`config.mk`:
```
export PLATFORM = asap7
export DESIGN_NAME = pheap_root
export DESIGN_NICKNAME = d
export VERILOG_FILES = /design/src/rtl/pheap_root.sv
export SDC_FILE = /design/constraint.sdc
export NUM_CORES = 1
export LEC_CHECK = 0
export BUFFER_PORTS_ARGS = -buffer_cell BUFx2_ASAP7_75t_R
export CORE_MARGIN = 1
export CORE_UTILIZATION = 60
export CORNER = TC
export DETAILED_ROUTE_END_ITERATION = 10
export PLACE_DENSITY = 0.94
export SETUP_SLACK_MARGIN = 30.0
export SYNTH_ARGS = -nofsm -noshare
export SYNTH_HDL_FRONTEND = slang
export SYNTH_SLANG_ARGS = --single-unit
```
`constraint.sdc`:
```
# times in ps, capacitances in fF
create_clock -name clk -period 767 [get_ports clk]
set_clock_uncertainty 10 [all_clocks]
set_input_delay 115.05 -clock clk [delete_from_list [all_inputs] [get_ports clk]]
set_output_delay 115.05 -clock clk [all_outputs]
set_load 0.5 [all_outputs]
```
`src/rtl/pheap_root.sv`:
```
// rtl/pheap_root.sv - root stage of a pipelined max-priority heap
package pheap_pkg;
    localparam int KEY_W = 8;
    localparam int VAL_W = 8;

    typedef enum logic [1:0] {
        OP_LEQ     = 2'd0,
        OP_DEQ     = 2'd1,
        OP_ENQ_DEQ = 2'd2
    } opcode_t;

    typedef struct packed {
        logic [KEY_W-1:0] key;
        logic [VAL_W-1:0] value;
    } kv_t;

    typedef struct packed {
        logic active;
        kv_t  kv;
    } entry_t;

    localparam kv_t    KV_EMPTY    = '0;
    localparam entry_t ENTRY_EMPTY = '0;
endpackage

module pheap_root
    import pheap_pkg::*;
#(
    parameter int LEVELS = 4
) (
    input  logic              clk,
    input  logic              rst,

    input  logic              req_valid,
    input  opcode_t           req_op,
    input  kv_t               req_kv,
    output logic              req_ready,

    output logic              rsp_valid,
    output kv_t               rsp_kv,
    output logic              rsp_err,

    output logic [LEVELS-1:0] count,
    output logic              full,
    output logic              empty,

    output logic              l2_ren,
    input  entry_t            rBotL,
    input  entry_t            rBotR,

    output logic              l2_start,
    output opcode_t           l2_op,
    output logic              l2_startPos,
    output kv_t               l2_in,
    input  logic              l2_active
);

    localparam int CAP = 2**LEVELS - 1;
    localparam int CW  = LEVELS - 1;

    typedef enum logic [1:0] {
        IDLE = 2'd0,
        READ = 2'd1,
        EXEC = 2'd2
    } state_t;

    state_t        state, state_nxt;
    entry_t        root, root_nxt;
    logic [CW-1:0] lcnt, lcnt_nxt;
    logic [CW-1:0] rcnt, rcnt_nxt;
    opcode_t       op_q;
    kv_t           kv_q;

    logic accept;
    logic pick_right;
    logic ins_right;
    logic req_gt_l;
    logic req_gt_r;

    assign req_ready = (state == IDLE) && !l2_active && !rst;
    assign accept    = req_valid && req_ready;
    assign l2_ren    = (state == READ) && !rst;

    assign count = LEVELS'(root.active) + LEVELS'(lcnt) + LEVELS'(rcnt);
    assign full  = (count == LEVELS'(CAP));
    assign empty = (count == '0);

    // Inactive entries lose every comparison; ties favour the left child.
    assign pick_right = rBotR.active && (!rBotL.active || (rBotR.kv.key > rBotL.kv.key));
    assign ins_right  = (lcnt > rcnt);
    assign req_gt_l   = !rBotL.active || (kv_q.key > rBotL.kv.key);
    assign req_gt_r   = !rBotR.active || (kv_q.key > rBotR.kv.key);

    always_comb begin
        state_nxt   = state;
        root_nxt    = root;
        lcnt_nxt    = lcnt;
        rcnt_nxt    = rcnt;
        rsp_valid   = 1'b0;
        rsp_err     = 1'b0;
        rsp_kv      = KV_EMPTY;
        l2_start    = 1'b0;
        l2_op       = OP_LEQ;
        l2_startPos = 1'b0;
        l2_in       = KV_EMPTY;

        case (state)
            IDLE:    if (accept) state_nxt = READ;
            READ:    state_nxt = EXEC;
            EXEC:    state_nxt = IDLE;
            default: state_nxt = IDLE;
        endcase

        if (state == EXEC && !rst) begin
            case (op_q)
                OP_LEQ: begin
                    if (empty) begin
                        root_nxt = {1'b1, kv_q};
                    end else if (full) begin
                        rsp_valid = 1'b1;
                        rsp_err   = 1'b1;
                    end else begin
                        // The loser of root vs. new entry sinks into the lighter subtree.
                        l2_start    = 1'b1;
                        l2_op       = OP_LEQ;
                        l2_startPos = ins_right;
                        if (root.kv.key >= kv_q.key) begin
                            l2_in = kv_q;
                        end else begin
                            l2_in    = root.kv;
                            root_nxt = {1'b1, kv_q};
                        end
                        if (ins_right) rcnt_nxt = rcnt + CW'(1);
                        else           lcnt_nxt = lcnt + CW'(1);
                    end
                end

                OP_DEQ: begin
                    rsp_valid = 1'b1;
                    if (empty) begin
                        rsp_err = 1'b1;
                    end else begin
                        rsp_kv = root.kv;
                        if (!rBotL.active && !rBotR.active) begin
                            root_nxt = ENTRY_EMPTY;
                        end else begin
                            root_nxt    = pick_right ? rBotR : rBotL;
                            l2_start    = 1'b1;
                            l2_op       = OP_DEQ;
                            l2_startPos = pick_right;
                            if (pick_right) rcnt_nxt = rcnt - CW'(1);
                            else            lcnt_nxt = lcnt - CW'(1);
                        end
                    end
                end

                OP_ENQ_DEQ: begin
                    rsp_valid = 1'b1;
                    if (empty) begin
                        root_nxt = {1'b1, kv_q};
                    end else begin
                        rsp_kv = root.kv;
                        if (req_gt_l && req_gt_r) begin
                            root_nxt = {1'b1, kv_q};
                        end else begin
                            // Promote the larger child; the new entry replaces it one level down.
                            root_nxt    = pick_right ? rBotR : rBotL;
                            l2_start    = 1'b1;
                            l2_op       = OP_ENQ_DEQ;
                            l2_startPos = pick_right;
                            l2_in       = kv_q;
                        end
                    end
                end

                default: begin
                    rsp_valid = 1'b1;
                    rsp_err   = 1'b1;
                end
            endcase
        end
    end

    always_ff @(posedge clk) begin
        if (rst) begin
            state <= IDLE;
            root  <= ENTRY_EMPTY;
            lcnt  <= '0;
            rcnt  <= '0;
            op_q  <= OP_LEQ;
            kv_q  <= KV_EMPTY;
        end else begin
            state <= state_nxt;
            root  <= root_nxt;
            lcnt  <= lcnt_nxt;
            rcnt  <= rcnt_nxt;
            if (accept) begin
                op_q <= req_op;
                kv_q <= req_kv;
            end
        end
    end

endmodule

```
==> impl_metrics.yaml, run 1 <==
logic_synthesis:
  ys_async_sr_fraction: 0
  synth-seq-area-share: 0.220
  synth_ff_type: "DFFHQNx1"
  yosys-top-cells-area: "DFFHQNx1 22%, OA221x2 7.0%, AOI221x1 6.4%, AND3x1 4.9%, OAI22x1 4.3%"
  yosys.area.top_type: "DFFHQNx1"
  syn_nets: 502
  postSynthCellCount: 443
  ys_types: 39
  syn_area_per_cell_um2: 0.129
  ys.warnings.count: 1
  syn_area_um2: 57.0
  ys_ff_latch: 43
  synth_top_cell_area_share: 0.220
run:
  max_cap_viol_count: 0
global_routing:
  grt_use_total: 0.120
  grt-ovfl-total: 0
  grt_max_degree: 28
  grt_pass1_vias: 4472
  grt_pass1_wl_um: 2160
routing:
  first_iter_violations: 125
  drt-pass1-iter-count: 4
  postRouteWirelength_um: 1390
  routedWlPerCell_um: 2.39
  vias: 4755
  drcViolationCount: 0
  vias_per_cell: 8.20
  drtAntennaViolNets: 0
timing:
  relSlewSlack: 0.317
  fin_tns_setup_ps: 0
  fin_crit_ps: 711
  hold_slack_ps: 48.8
  setup_viol: 0
  setup_slack_ps: 55.9
  min_period_over_period: 0.927
  fmax_ghz: 1.41
  rsz0062_at_grt: "false"
  worst_pin_slew_ps: 219
  finalMaxSlewViolations: 0
  hold_viol: 0
die:
  dieArea_um2: 138
  ioPinCount: 102
  row_count: 35
  initial_utilization: 0.621
  die_x_um: 11.7
  core-area_um2: 91.9
  dieHeight_um: 11.7
setup_path:
  critical_path_class: "reg2out"
  cp_max_fo: 15
  worst_setup_path_start_kind: "register"
  path_buf_inv: 2
  crit_path_top_delay_cell: "DFFHQNx1"
  path_cells: "INVx1 -> FAx1 -> FAx1 -> OR5x1 -> AND3x1 -> AND2x2 -> AO32x1 -> AO21x1 -> NAND2x2 -> OAI22x1 -> BUFx2"
  cp-end-kind: "primary output"
  ff2ff_path_depth: 9
  crit_family: "simple AND/OR/NAND/NOR gates"
  cp.required_ps: 642
  arrival_ps: 586
  max_stage_delay_ps: 78
  crit_cells: 11
  cpMostUsedCell: "FAx1"
finish:
  layout_common_cells: "106 x BUFx2, 43 x DFFHQNx1, 40 x INVx1, 32 x AND3x1"
  num_antenna_cells: 0
  num-nets-final: 568
  nFillCells: 426
  fin_area_um2: 63.9
  fin_cells: 580
  final_common_cell: "BUFx2"
  drive_above_1_share: 0.441
  syn_to_final_growth_pct: 12.1
place:
  dp_hpwl_um: 1010
  place_congestion: 0.638
  place_inst: 572
  portBuffers: 101
  place_area_um2: 62.7
  post-place-ws_ps: 97.6
pwr:
  ir_drop_v: 0.00165
  clkPwrFrac: 0.286
  switching_power_mw: 0.0509
  cellPowerDensity_nw_per_um2: 2520
  swShare: 0.317
  seqPwrFrac: 0.455
  internal_power_mw: 0.110
  p_comb_frac: 0.259
  p_leak_nw: 55.3
clocking:
  numCtsBuffers: 5
  postCtsHoldBufs: 0
  cts_tree: "built"
  cts.sinks: 43
  cts_root_buffer: "BUFx2"
  h-tree-depth: 2
  clk_transition_reported_paths_ps: 46
  clock_latency_ps: 59
  clockBufferDepth: 2
status:
  status: "finished, final reports clean"
worst_hold_path:
  hold_class: "reg2reg"
  hold_path_depth: 1
## logic make-up after synthesis
kind of cell,after synthesis,synth area share
AOI/OAI and AO/OA,166,0.405
xor gates and xnor gates,22,0.0629
adders and majority gates,9,0.0245
buffers and inverters,83,0.0982
DFF,43,0.220
and+or+nand+nor,120,0.189
## worst register-to-register path: stages (launching register included)
cell      delay, ps
DFFHQNx1         78
INVx1            31
FAx1             36
FAx1             72
OR5x1            58
INVx1            30
OA21x2           35
NOR2x1           82
OAI21x1         115
AOI221x1         35
## Yosys cell counts, drive strengths merged, types with 2 or more instances
cell type   n
BUF        43
DFFHQN     43
INV        40
AND3       32
AO21       24
OA21       24
NOR2       21
OA211      20
OAI21      20
NAND2      19
AOI221     18
OA221      17
OAI22      17
AND2       15
XNOR2      14
OR2         9
OR3         8
XOR2        8
AND4        7
AO221       6
MAJ         6
AO22        5
AOI22       4
OR4         4
OR5         4
AOI21       3
FA          3
OA22        3
AO32        2
## layout make-up
type / count / area [um2] / share of cell area
multi-input combinational: 317 / 38.9 / 0.609
sequential: 43 / 12.5 / 0.196
timing repair buffer: 102 / 7.45 / 0.117
tap: 70 / 2.04 / 0.0319
inverter: 40 / 1.75 / 0.0274
clock buffer: 6 / 0.802 / 0.0125
clock inverter: 2 / 0.394 / 0.00616
## final timing paths
kind	slack (ps)	to	startpoint
max	56	l2_in[0]	rcnt[0]$_SDFFE_PP0P_
min	49	root[16]$_SDFFE_PP0P_	root[16]$_SDFFE_PP0P_
max reg2reg	172	root[5]$_SDFFE_PP0P_	rcnt[0]$_SDFFE_PP0P_
min reg2reg	49	root[16]$_SDFFE_PP0P_	root[16]$_SDFFE_PP0P_
## registers in the layout, summed over array words and instances, names as in the netlist
| signal | flops |
|---|---|
| kv_q | 16 |
| rcnt | 3 |
| lcnt | 3 |
| state | 2 |
| root | 17 |
| op_q | 2 |
## power groups by stage
stage / combinational [mW] / sequential, mW / clock (mW)
after global routing: 0.0430 / 0.0733 / 0.0479
after CTS: 0.0411 / 0.0730 / 0.0459
after detailed placement: 0.0410 / 0.0761 / 0
final: 0.0416 / 0.0731 / 0.0460
after floorplan: 0.0366 / 0.0735 / 0
after global placement: 0.0403 / 0.0760 / 0
## repair_timing
| action | CTS | global route |
|---|---|---|
| endpoints found under the setup margin | 12 | 0 |
| setup buffers | 0 | 0 |
| gates resized for setup | 1 | 0 |
## through the flow
step	power, mW	util
after global routing	0.164	0.696
after CTS	0.160	0.696
final	0.161	0.696
after floorplan	0.110	-
after global placement	0.116	0.682
after detailed placement	0.117	0.682
## routing by layer
layer | vias to the layer above | share of wire | track usage | wire length [um]
M5 | 0 | 0.032 | 0.0272 | 44
M2 | 2491 | 0.33 | 0.264 | 458
M1 | 1751 | - | - | -
M6 | 0 | 0 | 0 | 0
M7 | - | 0 | 0 | 0
M4 | 50 | 0.17 | 0.0561 | 240
M3 | 463 | 0.46 | 0.241 | 643
(Power assumes the default switching activity.)
==> run 2, diff against run 1 <==
CELL_PAD_IN_SITES_DETAIL_PLACEMENT = 1   (was unset)
CELL_PAD_IN_SITES_GLOBAL_PLACEMENT = 2   (was unset)
CORE_UTILIZATION = 38   (was 60)
SETUP_SLACK_MARGIN = 20.0   (was 30.0)
==> impl_metrics.yaml, run 2 (synthesis results as in run 1) <==
setup_path:
  cp_max_fo: 8
  critical_path_class: "reg2out"
  rrSetupSlack_ps: 164
  cp-end-kind: "primary output"
  arrival_ps: 607
  ff2ff_path_depth: 9
  cp.required_ps: 642
  worst_setup_path_start_kind: "register"
  timing.rr.end: "root[14]$_SDFFE_PP0P_"
  rr_startpoint: "rcnt[0]$_SDFFE_PP0P_"
timing:
  fmax_ghz: 1.37
  setup_slack_ps: 34.8
  worst_pin_slew_ps: 220
  finalMaxSlewViolations: 0
  relSlewSlack: 0.311
  fin_crit_ps: 732
  setup_viol: 0
  rsz0062_at_grt: "false"
  hold_viol: 0
  fin_tns_setup_ps: 0
  min_period_over_period: 0.955
clocking:
  clk_transition_reported_paths_ps: 27
  clockBufferDepth: 2
  postCtsHoldBufs: 0
  cts_root_buffer: "BUFx4"
  h-tree-depth: 2
  numCtsBuffers: 5
  cts_tree: "built"
  clock_latency_ps: 59
  cts.sinks: 43
routing:
  routedWlPerCell_um: 2.65
  drtAntennaViolNets: 0
  drt-pass1-iter-count: 4
  postRouteWirelength_um: 1590
  vias_per_cell: 7.98
  vias: 4796
  drcViolationCount: 0
  first_iter_violations: 121
finish:
  final_common_cell: "BUFx2"
  num-nets-final: 569
  regMostFlops: "root"
  drive_above_1_share: 0.442
  largest_reg_flops: 17
  top_regs: "root x17, kv_q x16"
  num_antenna_cells: 0
  nFillCells: 957
  layout_common_cells: "101 x BUFx2, 43 x DFFHQNx1, 40 x INVx1, 32 x AND3x1"
  syn_to_final_growth_pct: 12.6
global_routing:
  grt-ovfl-total: 0
  grt_max_degree: 29
  grt_use_total: 0.0945
  grt_pass1_vias: 4481
  grt_pass1_wl_um: 2380
pwr:
  cellPowerDensity_nw_per_um2: 2420
  internal_power_mw: 0.105
  clkPwrFrac: 0.259
  switching_power_mw: 0.0509
  ir_drop_v: 0.000698
  seqPwrFrac: 0.470
  p_leak_nw: 55.2
  swShare: 0.327
  p_comb_frac: 0.271
status:
  status: "finished, final reports clean"
worst_hold_path:
  hold_path_end: "root[16]$_SDFFE_PP0P_"
  min_from: "root[16]$_SDFFE_PP0P_"
  hold_path_depth: 1
  hold_class: "reg2reg"
die:
  core-area_um2: 148
  row_count: 45
  dieHeight_um: 14.2
  initial_utilization: 0.385
  die_x_um: 14.2
  ioPinCount: 102
  dieArea_um2: 203
place:
  place_congestion: 0.564
  dp_hpwl_um: 1180
  portBuffers: 101
  post-place-ws_ps: 96.3
run:
  max_cap_viol_count: 0
run 2: timing repair:
item,CTS,global route
setup endpoints to repair,0,8
gates resized for setup,0,1
setup buffers,0,0
run 2: worst max path at each step:
| stage | from | cells past startpoint | endpoint |
|---|---|---|---|
| after floorplan | rcnt[0]$_SDFFE_PP0P_ | 12 | l2_in[10] |
| after global placement | rcnt[0]$_SDFFE_PP0P_ | 12 | l2_in[8] |
| after detailed placement | rcnt[0]$_SDFFE_PP0P_ | 12 | l2_in[8] |
| final | rcnt[0]$_SDFFE_PP0P_ | 12 | l2_in[8] |
| after CTS | rcnt[0]$_SDFFE_PP0P_ | 12 | l2_in[8] |
| after global routing | rcnt[0]$_SDFFE_PP0P_ | 12 | l2_in[8] |
run 2: cell type report:
cell class / instances / area [um2] / share of cell area
clock buffers: 6 / 0.627 / 0.00976
clock inverters: 2 / 0.190 / 0.00295
inverters: 40 / 1.75 / 0.0272
multi-input cells: 317 / 38.9 / 0.606
flip-flops and latches: 43 / 12.5 / 0.195
well taps: 90 / 2.62 / 0.0409
repair buffers: 103 / 7.54 / 0.117
run 2: worst max-delay path, cell delays in order (launching register included):
cell	delay [ps]
DFFHQNx1	75
INVx1	30
FAx1	40
FAx1	76
OR5x1	78
AND3x1	30
AND2x2	20
AO32x1	43
AO21x1	34
NAND2x2	30
BUFx3	41
OAI22x1	18
BUFx2	30
run 2: through the flow:
step | utilization | area, um2 | total power [mW] | hold WS [ps] | instances
floorplan | - | 57.0 | 0.110 | 46.6 | 443
CTS | 0.433 | 64.2 | 0.156 | 49.6 | 601
finish | 0.433 | 64.2 | 0.156 | 50.0 | 601
global placement | 0.427 | 63.3 | 0.117 | 49.0 | 593
global route | 0.433 | 64.2 | 0.160 | 53.6 | 601
detailed placement | 0.427 | 63.3 | 0.118 | 49.4 | 593
run 2: metal layers:
layer | GRT usage | wire length (um) | vias up
M7 | 0 | 0 | -
M1 | - | - | 1754
M3 | 0.189 | 765 | 332
M5 | 0.0233 | 53 | 0
M6 | 0 | 0 | 0
M4 | 0.0308 | 173 | 63
M2 | 0.216 | 597 | 2647
run 2: power by group through the flow:
stage                     sequential [mW]  combinational (mW)  clock (mW)
after floorplan                    0.0735              0.0366           0
after global placement             0.0759              0.0413           0
after detailed placement           0.0760              0.0418           0
after CTS                          0.0732              0.0419      0.0404
after global routing               0.0734              0.0437      0.0427
final                              0.0732              0.0421      0.0403
==> run 3, diff against run 2 <==
CORE_UTILIZATION = 32   (was 38)
PLACE_DENSITY = 0.85   (was 0.94)
clock period = 595 ps   (was 767 ps; I/O delays follow)
==> impl_metrics.yaml, run 3 (synthesis results as in run 1) <==
finish:
  largest_reg_flops: 17
  syn_to_final_growth_pct: 17.0
  top_regs: "root x17, kv_q x16"
  layout_common_cells: "86 x BUFx2, 43 x DFFHQNx1, 37 x INVx1, 32 x AND3x1, 32 x BUFx3"
  fin_cells: 627
  nFillCells: 1074
  num_antenna_cells: 0
  drive_above_1_share: 0.467
  num-nets-final: 587
  final_common_cell: "BUFx2"
  regMostFlops: "root"
timing:
  fmax_ghz: 1.74
  min_period_over_period: 0.964
  fin_crit_ps: 574
  worst_pin_slew_ps: 223
  hold_viol: 0
  finalMaxSlewViolations: 0
  hold_slack_ps: 48.3
  fin_tns_setup_ps: 0
  setup_viol: 0
  relSlewSlack: 0.302
  setup_slack_ps: 21.3
  rsz0062_at_grt: "true"
setup_path:
  rrSetupSlack_ps: 74
  worst_setup_path_start_kind: "register"
  crit_family: "simple AND/OR/NAND/NOR gates"
  cpMostUsedCell: "FAx1"
  max_stage_delay_ps: 62
  critical_path_class: "reg2out"
  path_buf_inv: 3
  cp-end-kind: "primary output"
  cp_max_fo: 8
  path_cells: "INVx2 -> FAx1 -> FAx1 -> OR5x1 -> AND3x1 -> AND2x2 -> AO32x1 -> AO21x1 -> NAND2x1 -> BUFx6f -> OAI22x1 -> BUFx2"
  arrival_ps: 474
  cp.required_ps: 496
  crit_path_top_delay_cell: "DFFHQNx1"
die:
  die_x_um: 15.3
  initial_utilization: 0.324
  core-area_um2: 176
  row_count: 49
  dieArea_um2: 236
  ioPinCount: 102
  dieHeight_um: 15.3
global_routing:
  grt_pass1_vias: 4692
  grt_use_total: 0.0866
  grt-ovfl-total: 0
  grt_max_degree: 28
  grt_pass1_wl_um: 2540
clocking:
  cts.sinks: 43
  clockBufferDepth: 2
  postCtsHoldBufs: 0
  cts_tree: "built"
  cts_root_buffer: "BUFx4"
  clk_transition_reported_paths_ps: 29
  h-tree-depth: 2
  numCtsBuffers: 5
  clock_latency_ps: 59
place:
  place_inst: 610
  portBuffers: 101
  post-place-ws_ps: 25.9
  dp_hpwl_um: 1250
  place_congestion: 0.574
worst_hold_path:
  hold_class: "in2reg"
routing:
  routedWlPerCell_um: 2.69
  drtAntennaViolNets: 0
  vias_per_cell: 7.79
  drt-pass1-iter-count: 4
  vias: 4885
  first_iter_violations: 88
  postRouteWirelength_um: 1690
  drcViolationCount: 0
pwr:
  p_leak_nw: 60.5
  ir_drop_v: 0.00128
  cellPowerDensity_nw_per_um2: 3110
status:
  status: "finished, final reports clean"
run:
  max_cap_viol_count: 0
-- run 3: cell count changes in the layout (fill, tap and decap cells not counted), sizes merged --
cell,before,now
CKINVDC,0,1
INV,42,40
BUF,109,128
-- run 3: stage by stage --
stage                util  total power [mW]  area (um2)
global placement    0.366             0.152        64.4
global route        0.380             0.213        66.7
floorplan               -             0.142        57.0
CTS                 0.377             0.208        66.3
finish              0.380             0.208        66.7
detailed placement  0.366             0.153        64.4
-- run 3: path summary, 6_finish.rpt --
kind,cells after the start,end,from
worst max-delay path,12,l2_in[4],root[16]$_SDFFE_PP0P_
worst min-delay path,2,kv_q[6]$_SDFFE_PP0P_,req_kv[6]
worst min register to register,1,state[1]$_SDFFE_PP0P_,state[1]$_SDFFE_PP0P_
worst max register to register,10,root[2]$_SDFFE_PP0P_,root[16]$_SDFFE_PP0P_
-- run 3: repair_timing --
action	4_1_cts	5_1_grt
gates cloned	1	0
endpoints found under the setup margin	32	16
hold endpoints to repair	0	0
gates resized for setup	14	12
setup buffers	6	2
pin swaps	6	4
-- run 3: cell type report --
cell class | count | area [um2] | share of cell area
clock buffers | 7 | 0.831 | 0.0125
clock inverters | 1 | 0.321 | 0.00481
inverters | 40 | 1.79 | 0.0269
multi-input cells | 317 | 38.9 | 0.583
flip-flops and latches | 43 | 12.5 | 0.188
well taps | 98 | 2.86 | 0.0428
repair buffers | 121 | 9.48 | 0.142
-- run 3: power by group --
| group | leakage, nW | switching (mW) | internal (mW) |
|---|---|---|---|
| sequential | 9.49 | 0.00554 | 0.0887 |
| combinational | 49.8 | 0.0286 | 0.0266 |
| clock | 1.18 | 0.0316 | 0.0266 |
-- run 3: metal layers --
| layer | vias to the layer above | wire [um] | part of all wire | global-route usage |
|---|---|---|---|---|
| M4 | 53 | 161 | 0.095 | 0.0268 |
| M2 | 2728 | 656 | 0.39 | 0.193 |
| M1 | 1791 | - | - | - |
| M6 | 0 | 0 | 0 | 0 |
| M5 | 0 | 54 | 0.032 | 0.0195 |
| M3 | 313 | 817 | 0.48 | 0.179 |
| M7 | - | 0 | 0 | 0 |
